### config.mk
export PLATFORM = ihp-sg13g2
export DESIGN_NAME = serial_adder_flat
export DESIGN_NICKNAME = d
export VERILOG_FILES = /design/src/rtl/serial_adder_pkg.sv /design/src/rtl/serial_adder_if.sv /design/src/rtl/serial_adder_full_adder.sv /design/src/rtl/serial_adder.sv /design/src/flat_wrapper.sv
export SDC_FILE = /design/constraint.sdc
export NUM_CORES = 1
export LEC_CHECK = 0
export BUFFER_PORTS_ARGS = -buffer_cell sg13g2_buf_4
export CAP_MARGIN = 5
export CORE_UTILIZATION = 56
export DETAILED_ROUTE_END_ITERATION = 8
export GPL_TIMING_DRIVEN = 0
export PLACE_DENSITY = 0.83
export SYNTH_ARGS = -nofsm -noshare
export SYNTH_HDL_FRONTEND = slang
export SYNTH_SLANG_ARGS = --single-unit
### constraint.sdc
create_clock -name Clk -period 1.23 [get_ports Clk]
set_input_delay 0.123 -clock Clk [delete_from_list [all_inputs] [get_ports Clk]]
set_output_delay 0.123 -clock Clk [all_outputs]
set_load 0.02 [all_outputs]
### src/rtl/serial_adder_pkg.sv
// rtl/serial_adder_pkg.sv - shared constants and state type for the bit-serial adder
//
// Purpose: default operand width and the controller state encoding shared by
//          serial_adder and its interface.
// Ports:   none (package).
package serial_adder_pkg;

   localparam int DEF_WIDTH = 8;

   localparam logic [1:0] S_IDLE  = 2'd0;
   localparam logic [1:0] S_SHIFT = 2'd1;
   localparam logic [1:0] S_DONE  = 2'd2;

   // 2'd3 is never entered on purpose; the controller treats it as a fault
   // and falls back to idle.
   typedef enum logic [1:0] {
      ST_IDLE  = S_IDLE,
      ST_SHIFT = S_SHIFT,
      ST_DONE  = S_DONE,
      ST_BAD   = 2'd3
   } state_t;

endpackage

### src/rtl/serial_adder_if.sv
// rtl/serial_adder_if.sv - request/result bundle between a requester and serial_adder
//
// Purpose: groups the operand request and the registered result signals.
// Signals: Start/A/B/Cin driven by the master (requester);
//          Busy/Done/Sum/Cout driven by the slave (serial_adder).
// Modports: master - requester side; slave - adder side.
interface serial_adder_if
   import serial_adder_pkg::*;
#(
   parameter int WIDTH = DEF_WIDTH
);

   logic             Start;
   logic [WIDTH-1:0] A;
   logic [WIDTH-1:0] B;
   logic             Cin;
   logic             Busy;
   logic             Done;
   logic [WIDTH-1:0] Sum;
   logic             Cout;

   modport master (
      output Start, A, B, Cin,
      input  Busy, Done, Sum, Cout
   );

   modport slave (
      input  Start, A, B, Cin,
      output Busy, Done, Sum, Cout
   );

endinterface

### src/rtl/serial_adder_full_adder.sv
// rtl/serial_adder_full_adder.sv - single-bit full adder used as the serial datapath
//
// Purpose: one-bit A + B + Cin.
// Ports:   A, B, Cin in (1 bit each); Sum, Cout out (1 bit each).
module FullAdder (
   input  logic A,
   input  logic B,
   input  logic Cin,
   output logic Sum,
   output logic Cout
);

   assign Sum  = A ^ B ^ Cin;
   assign Cout = (A & B) | (Cin & (A ^ B));

endmodule

### src/rtl/serial_adder.sv
// rtl/serial_adder.sv - bit-serial unsigned adder, one operand bit per clock
//
// Purpose: computes {Cout,Sum} = A + B + Cin over WIDTH bits using one
//          FullAdder, a carry flip-flop, operand shift registers and a
//          three-state controller.
// Ports:   Clk   in  - rising-edge clock
//          Reset in  - synchronous, active-high reset
//          bus   slave modport of serial_adder_if:
//                Start/A/B/Cin in  - request, captured when accepted in idle
//                Busy          out - high whenever not idle
//                Done          out - one-cycle pulse, result valid
//                Sum/Cout      out - registered result, held until next completion
module serial_adder
   import serial_adder_pkg::*;
#(
   parameter int WIDTH = DEF_WIDTH
) (
   input  logic          Clk,
   input  logic          Reset,
   serial_adder_if.slave bus
);

   localparam int            CW   = (WIDTH > 1) ? $clog2(WIDTH) : 1;
   localparam logic [CW-1:0] LAST = CW'(WIDTH - 1);

   state_t           state;
   logic [WIDTH-1:0] a_sr;
   logic [WIDTH-1:0] b_sr;
   logic [WIDTH-1:0] sum_sr;
   logic             carry;
   logic [CW-1:0]    cnt;

   logic             fa_sum;
   logic             fa_cout;
   logic [WIDTH-1:0] sum_next;

   FullAdder u_fa (
      .A    (a_sr[0]),
      .B    (b_sr[0]),
      .Cin  (carry),
      .Sum  (fa_sum),
      .Cout (fa_cout)
   );

   // New sum bit enters at the MSB; after WIDTH shifts bit 0 of the result
   // has arrived at the LSB.
   assign sum_next = {fa_sum, {(WIDTH-1){1'b0}}} | (sum_sr >> 1);

   always_ff @(posedge Clk) begin
      if (Reset) begin
         state    <= ST_IDLE;
         a_sr     <= '0;
         b_sr     <= '0;
         sum_sr   <= '0;
         carry    <= 1'b0;
         cnt      <= '0;
         bus.Busy <= 1'b0;
         bus.Done <= 1'b0;
         bus.Sum  <= '0;
         bus.Cout <= 1'b0;
      end else begin
         case (state)
            ST_IDLE: begin
               bus.Done <= 1'b0;
               if (bus.Start) begin
                  a_sr     <= bus.A;
                  b_sr     <= bus.B;
                  carry    <= bus.Cin;
                  sum_sr   <= '0;
                  cnt      <= '0;
                  bus.Busy <= 1'b1;
                  state    <= ST_SHIFT;
               end
            end

            ST_SHIFT: begin
               a_sr   <= a_sr >> 1;
               b_sr   <= b_sr >> 1;
               sum_sr <= sum_next;
               carry  <= fa_cout;
               if (cnt == LAST) begin
                  // Final bit: publish the result and clear the counter
                  // rather than letting it wrap.
                  cnt      <= '0;
                  bus.Sum  <= sum_next;
                  bus.Cout <= fa_cout;
                  bus.Done <= 1'b1;
                  state    <= ST_DONE;
               end else begin
                  cnt <= cnt + CW'(1);
               end
            end

            ST_DONE: begin
               bus.Done <= 1'b0;
               bus.Busy <= 1'b0;
               state    <= ST_IDLE;
            end

            default: begin
               bus.Done <= 1'b0;
               bus.Busy <= 1'b0;
               state    <= ST_IDLE;
            end
         endcase
      end
   end

endmodule

### src/flat_wrapper.sv
// flat-port wrapper written by rule: the top's interface ports become plain ports
module serial_adder_flat import serial_adder_pkg::*;
#(
   parameter int WIDTH = DEF_WIDTH
)
  (Clk, Reset, bus_Start, bus_A, bus_B, bus_Cin, bus_Busy, bus_Done, bus_Sum, bus_Cout);
  serial_adder_if #(.WIDTH(WIDTH)) bus_i ();
  input  logic Clk;
  input  logic Reset;
  input wire logic [$bits(bus_i.Start)-1:0] bus_Start;
  input wire logic [$bits(bus_i.A)-1:0] bus_A;
  input wire logic [$bits(bus_i.B)-1:0] bus_B;
  input wire logic [$bits(bus_i.Cin)-1:0] bus_Cin;
  output wire logic [$bits(bus_i.Busy)-1:0] bus_Busy;
  output wire logic [$bits(bus_i.Done)-1:0] bus_Done;
  output wire logic [$bits(bus_i.Sum)-1:0] bus_Sum;
  output wire logic [$bits(bus_i.Cout)-1:0] bus_Cout;
  assign bus_i.Start = bus_Start;
  assign bus_i.A = bus_A;
  assign bus_i.B = bus_B;
  assign bus_i.Cin = bus_Cin;
  assign bus_Busy = bus_i.Busy;
  assign bus_Done = bus_i.Done;
  assign bus_Sum = bus_i.Sum;
  assign bus_Cout = bus_i.Cout;
  serial_adder #(.WIDTH(WIDTH)) u_core (.Clk(Clk), .Reset(Reset), .bus(bus_i));
endmodule
# Word-level counts from Yosys, hierarchy flattened
# Cells that the tools add are included.
[totals]
output_inout_bits = 11
in_bits = 20
wordCells = 45
regBits = 41
[classes]
addsub = 1
n_reduce_logical = 7
eq_ne = 4
mux = 16
n_bitwise = 7
[op_table]
columns = ["cell", "count"]
rows = [
  ["one-hot mux 8 bit (2 select lines)", 3],
  ["2-to-1 mux 8 bit", 3],
  ["OR 8 x 7 -> 8 bit", 1],
  ["AND reduction 2 bit", 4],
  ["2-to-1 mux 3 bit", 2],
  ["one-hot mux 3 bit (2 select lines)", 1],
  ["2-to-1 mux 2 bit", 2],
  ["one-hot mux 1 bit (2 select lines)", 2],
  ["one-hot mux 2 bit (2 select lines)", 1],
  ["adder 3 x 1 -> 3 bit, second input constant", 1],
  ["== test 3 bit, second input constant", 1],
  ["bitwise AND 1 bit", 2],
  ["== test 2 x 1 -> 1 bit, second input constant", 1],
  ["logical NOT 2 bit", 1],
  ["2-to-1 mux 1 bit", 2],
  ["!= test 2 x 1 -> 1 bit, second input constant", 1],
  ["!= test 2 bit, second input constant", 1],
  ["nonzero test 2 bit", 1],
  ["OR reduction 2 bit", 1],
  ["XOR 1 bit", 2],
  ["NOT 1 bit", 1],
  ["OR 1 bit", 1],
]

# Depth between registers and ports, before layout
[logic_depth]
ltp_word = 4
depth_mapped = 7
mapped_depth_nobuf = 4

# Hierarchy
# From an unflattened synthesis, not the netlist that was laid out.
[hier_totals]
hier_cells = 228
area_unflattened_um2 = 3788.4
[modules_own_cells]
columns = ["mod", "area_per_inst_um2", "seq_area_each_um2", "n_inst", "cells_each"]
rows = [
  ["serial_adder", 3735.8, 1959.6, 1, 223],
  ["FullAdder", 52.6, 0.0, 1, 5],
]

# Least setup slack after synthesis
# OpenSTA, ideal clock, no wires.
[synth_path]
path_type = "reg2reg"
from = "register u_core.state[1]"
to = "register, netlist name u_core.bus.Sum[2]"
t_arrival_ps = 824
period_less_slack_ps = 950
setup_ps = 126
path_stages_with_launch = 8
required_ps = 1104
path_buffers = 3
setup_slack_ps = 280
path_cell_list = "dfrbpq_1 > buf_16 > nand2b_2 > buf_8 > buf_16 > nor2_2 > nand2_1 > a21oi_2"
[synth_via]
elab_chain_cells = 2
[synth_lines]
columns = ["element", "line", "text"]
rows = [
  ["start, declared", "serial_adder.sv:26", "state_t state;"],
  ["start signal, assigned", "serial_adder.sv:51", "state <= ST_IDLE;"],
  ["start signal, assigned", "serial_adder.sv:72", "state <= ST_SHIFT;"],
  ["start signal, assigned", "serial_adder.sv:88", "state <= ST_DONE;"],
  ["== test 2 x 1 -> 1 bit", "serial_adder.sv:62", "case (state)"],
  ["AND reduction 2 bit (no line)", "--", ""],
]
# No other way between the ends.
# A chain may end at the register's enable or synchronous reset.

# Worst setup path in the final report
[layout_path]
from = "register u_core.state[1]"
to = "register, netlist name u_core.bus.Sum[7]"
[layout_via]
elab_chain_cells = 2
[layout_lines]
columns = ["element", "line"]
rows = [
  ["== test 2 x 1 -> 1 bit", "serial_adder.sv:62"],
  ["AND reduction 2 bit (no line)", "--"],
]
# No other way between the ends.

==> summary.txt <==
Clocking
  • CTS root buffer: buf_4
  • CTS clk-pin slew, worst paths: 0.04 ns
  • CTS buffer count: 9
  • H-Tree Level Count: 3
  • Skew-Pair Late Insertion Delay: 0.23 ns
  • CTS Sinks: 40
  • CTS tree: built
  • Clock Tree Buf Depth: 2

STA
  • RSZ-0062 raised after global routing: yes
  • Hold slack: 0.07748 ns
  • Worst-Margin Slew: 0.2457 ns
  • Highest clock rate: 0.8506 GHz
  • Final Skew: 0.004254 ns
  • Final slew viol count: 0
  • Setup Viol. Count Final: 0
  • Max-fanout violation count: 0
  • Slew HR: 90.20%
  • Final worst-path cycle share: 95.58%
  • Min cycle time layout: 1.176 ns
  • Final Hold Fails: 0

Synth
  • Main flop type after synthesis: dfrbpq_1
  • Syn Area/Cell: 17.97 sq um
  • Post-synthesis mux area share: 7.177%
  • #FFs+latches synth: 40
  • Sequential fraction of the synthesis area: 55.36%
  • Synth warnings: 1
  • Top cell type by total area after synthesis: dfrbpq_1
  • Netlist Area Pre-Place: 3540 sq um
  • Simple-Gate Fraction of Synth Area: 21.68%
  • Largest family of logic cells by synthesized area: simple AND/OR/NAND/NOR gates
  • XOR/XNOR Fraction of Synth Area: 0.8202%
  • Share of the synthesized area in the top cell type: 55.36%
  • Top cells by area, synth: dfrbpq_1 55%, nor2_1 9.6%, mux2_1 7.2%
  • Compound-Gate Fraction of Synth Area: 8.805%
  • Synth unique cells: 25
  • Most frequent cell after synthesis: nor2_1
  • Synth top cells by count: 47 x nor2_1, 40 x dfrbpq_1, 20 x nand2_1
  • Synthesized instance count: 197

Place
  • Global placement routability congestion: 0.4928
  • Count of input and output buffers: 29
  • DP HPWL: 4910 um

Global route
  • Total grt overflow: 0
  • Largest net degree at the start of global routing: 9
  • First-pass GRT wire length: 10260 um
  • GR Util All Layers: 7.378%
  • Vias in the first global route: 1676
  • Initial antenna violation count: 0

Cells and area
  • Fin util: 76.39%
  • Ant. Diodes: 0
  • Multi-input gate area: 1386 sq um
  • Nets: 312
  • # fillers: 262
  • Synth-to-Final Area Change: 29.22%
  • Fraction of layout cells with a size suffix above 1: 23.10%
  • FF+latch area: 1961 sq um

Run
  • Max_cap viols: 0

Detailed routing
  • DRC: 0
  • Post-DRT Antenna Nets: 0
  • WL final: 6544 um
  • WL/cell: 22.57 um
  • Vias per cell: 5.562
  • Initial DRC count: 96
  • Vias post-DR: 1613
  • 1st-pass router iterations: 4

Critical path
  • Worst Path Arrival: 1.28 ns
  • CP max FO: 8
  • Critical Path, Cell by Cell: buf_16, buf_8, nand2b_2, buf_8, buf_16, buf_8, nor2_2, buf_8, nand2_1, a21oi_2
  • Crit start category: flip-flop
  • CP dominant cell by count: buf_8
  • Worst path required time: 1.33 ns
  • Crit Path Category: flip-flop to flip-flop
  • CP peak stage delay: 0.20 ns
  • CP Capture Type: flip-flop
  • Crit-path slowest cell: dfrbpq_2

Floorplanning
  • Core Rows: 20
  • Die Y: 114.5 um
  • Die X: 114.5 um
  • Num ports: 31
  • Initial core utilization: 59.12%
  • Core ar.: 5988 sq um
  • N_taps: 0
  • Total Die Area: 13110 sq um

Worst hold path
  • Min-Delay Path Class: primary input to flip-flop

Power and ir drop
  • Worst vdd ir: 0.009005 V
  • Power share of the clock group: 21.0%
  • Switching power: 0.0004288 W
  • Power density over cell area: 576.2 nW/um^2
  • Seq pwr share: 70.0%
  • Pleak: 118.9 nW
  • Internal Power: 0.002207 W
  • Sw Ratio: 16.27%
  • Logic pwr share: 9.0%

Outcome
  • Status: finished clean
[cell usage in the layout (no fill, tap or decap)]
master / instances
nor2_1: 45
tiehi: 40
buf_4: 39
dfrbpq_1: 39
buf_1: 17
nand2_1: 17
nor3_1: 17
mux2_1: 14
a22oi_1: 11
a21oi_2: 8
buf_2: 5
a21oi_1: 5
o21ai_1: 4
buf_8: 4
inv_1: 3
nor2_2: 3
nand2b_1: 3
nand2_2: 3
buf_16: 2
or2_1: 2
xnor2_1: 2
nand2b_2: 1
nand3_1: 1
nor3_2: 1
nor4_1: 1
nand4_1: 1
nor2b_1: 1
dfrbpq_2: 1
[per-layer routing]
metal	vias up	wire length, um	track usage, %
Metal1	840	-	-
Metal2	710	3329	18.82
Metal3	63	2873	11.55
Metal4	0	342	0
Metal5	-	0	0
[per-stage QoR]
stage | std cells | setup slack [ns] | instance area, sq um | power [W] | setup TNS, ns
after detailed placement | 278 | -0.5817 | 4338 | 0.002087 | -9.506
final | 290 | 0.05437 | 4574 | 0.002636 | 0
after floorplan | 236 | 0.2797 | 3823 | 0.002005 | 0
after global placement | 265 | 0.1724 | 4244 | 0.002070 | 0
after global routing | 290 | -0.005129 | 4574 | 0.002712 | -0.03165
after CTS | 288 | 0.01464 | 4532 | 0.002631 | 0
[cell type report]
class                           count  area share [%]
Inverter                            3          0.3570
Clock buffer                        9           2.856
Sequential cell                    40           42.88
Tie cell                           40           6.347
Multi-Input combinational cell    140           30.31
Buffer                             12           3.729
Timing Repair Buffer               46           13.53
[sequential cells by signal (all words and copies together) (netlist names)]
| signal | flops |
|---|---|
| u_core.a_sr | 8 |
| u_core.b_sr | 8 |
| u_core.bus.Sum | 8 |
| u_core.sum_sr | 7 |
| u_core.cnt | 3 |
| u_core.state | 2 |
| u_core.bus.Busy | 1 |
| u_core.bus.Cout | 1 |
| u_core.bus.Done | 1 |
| u_core.carry | 1 |
[cell families after synthesis]
| logic type | count (synthesis) |
|---|---|
| xor+xnor | 2 |
| mux | 14 |
| simple gates | 96 |
| buf+inv | 16 |
| compound gates | 28 |
| other cells | 1 |
| flops | 40 |
[critical path, delay by kind of cell (launching register included)]
family | cells | cell delay (ns)
buf+inv | 6 | 0.52
simple gates | 3 | 0.26
compound gates | 1 | 0.06
flops | 1 | 0.20
[power by group through the flow]
stage	logic, W	clock network [W]	registers, W
after CTS	0.000228	0.000559	0.00184
after global routing	0.000261	0.000601	0.00185
after detailed placement	0.000222	0	0.00186
final	0.000237	0.000553	0.00185
after global placement	0.000208	0	0.00186
after floorplan	0.000147	0	0.00186
[repair_timing]
item,in CTS,in global routing
hold buffers,0,0
endpoints found under the setup margin,31,20
cloned,0,0
pin swaps,2,2
setup buffers,2,2
hold endpoints to repair,0,0
gates resized for setup,17,5
[worst paths after layout]
| path | slack [ns] | cells after the start | start | end |
|---|---|---|---|---|
| max | 0.05 | 10 | u_core.state[1] | u_core.bus.Sum[7] |
| max reg2reg | 0.05 | 10 | u_core.state[1] | u_core.bus.Sum[7] |
| min reg2reg | 0.30 | 2 | u_core.bus.Busy | u_core.bus.Busy |
| min | 0.08 | 3 | bus_B[7] | u_core.b_sr[7] |
(Power assumes the default switching activity.)
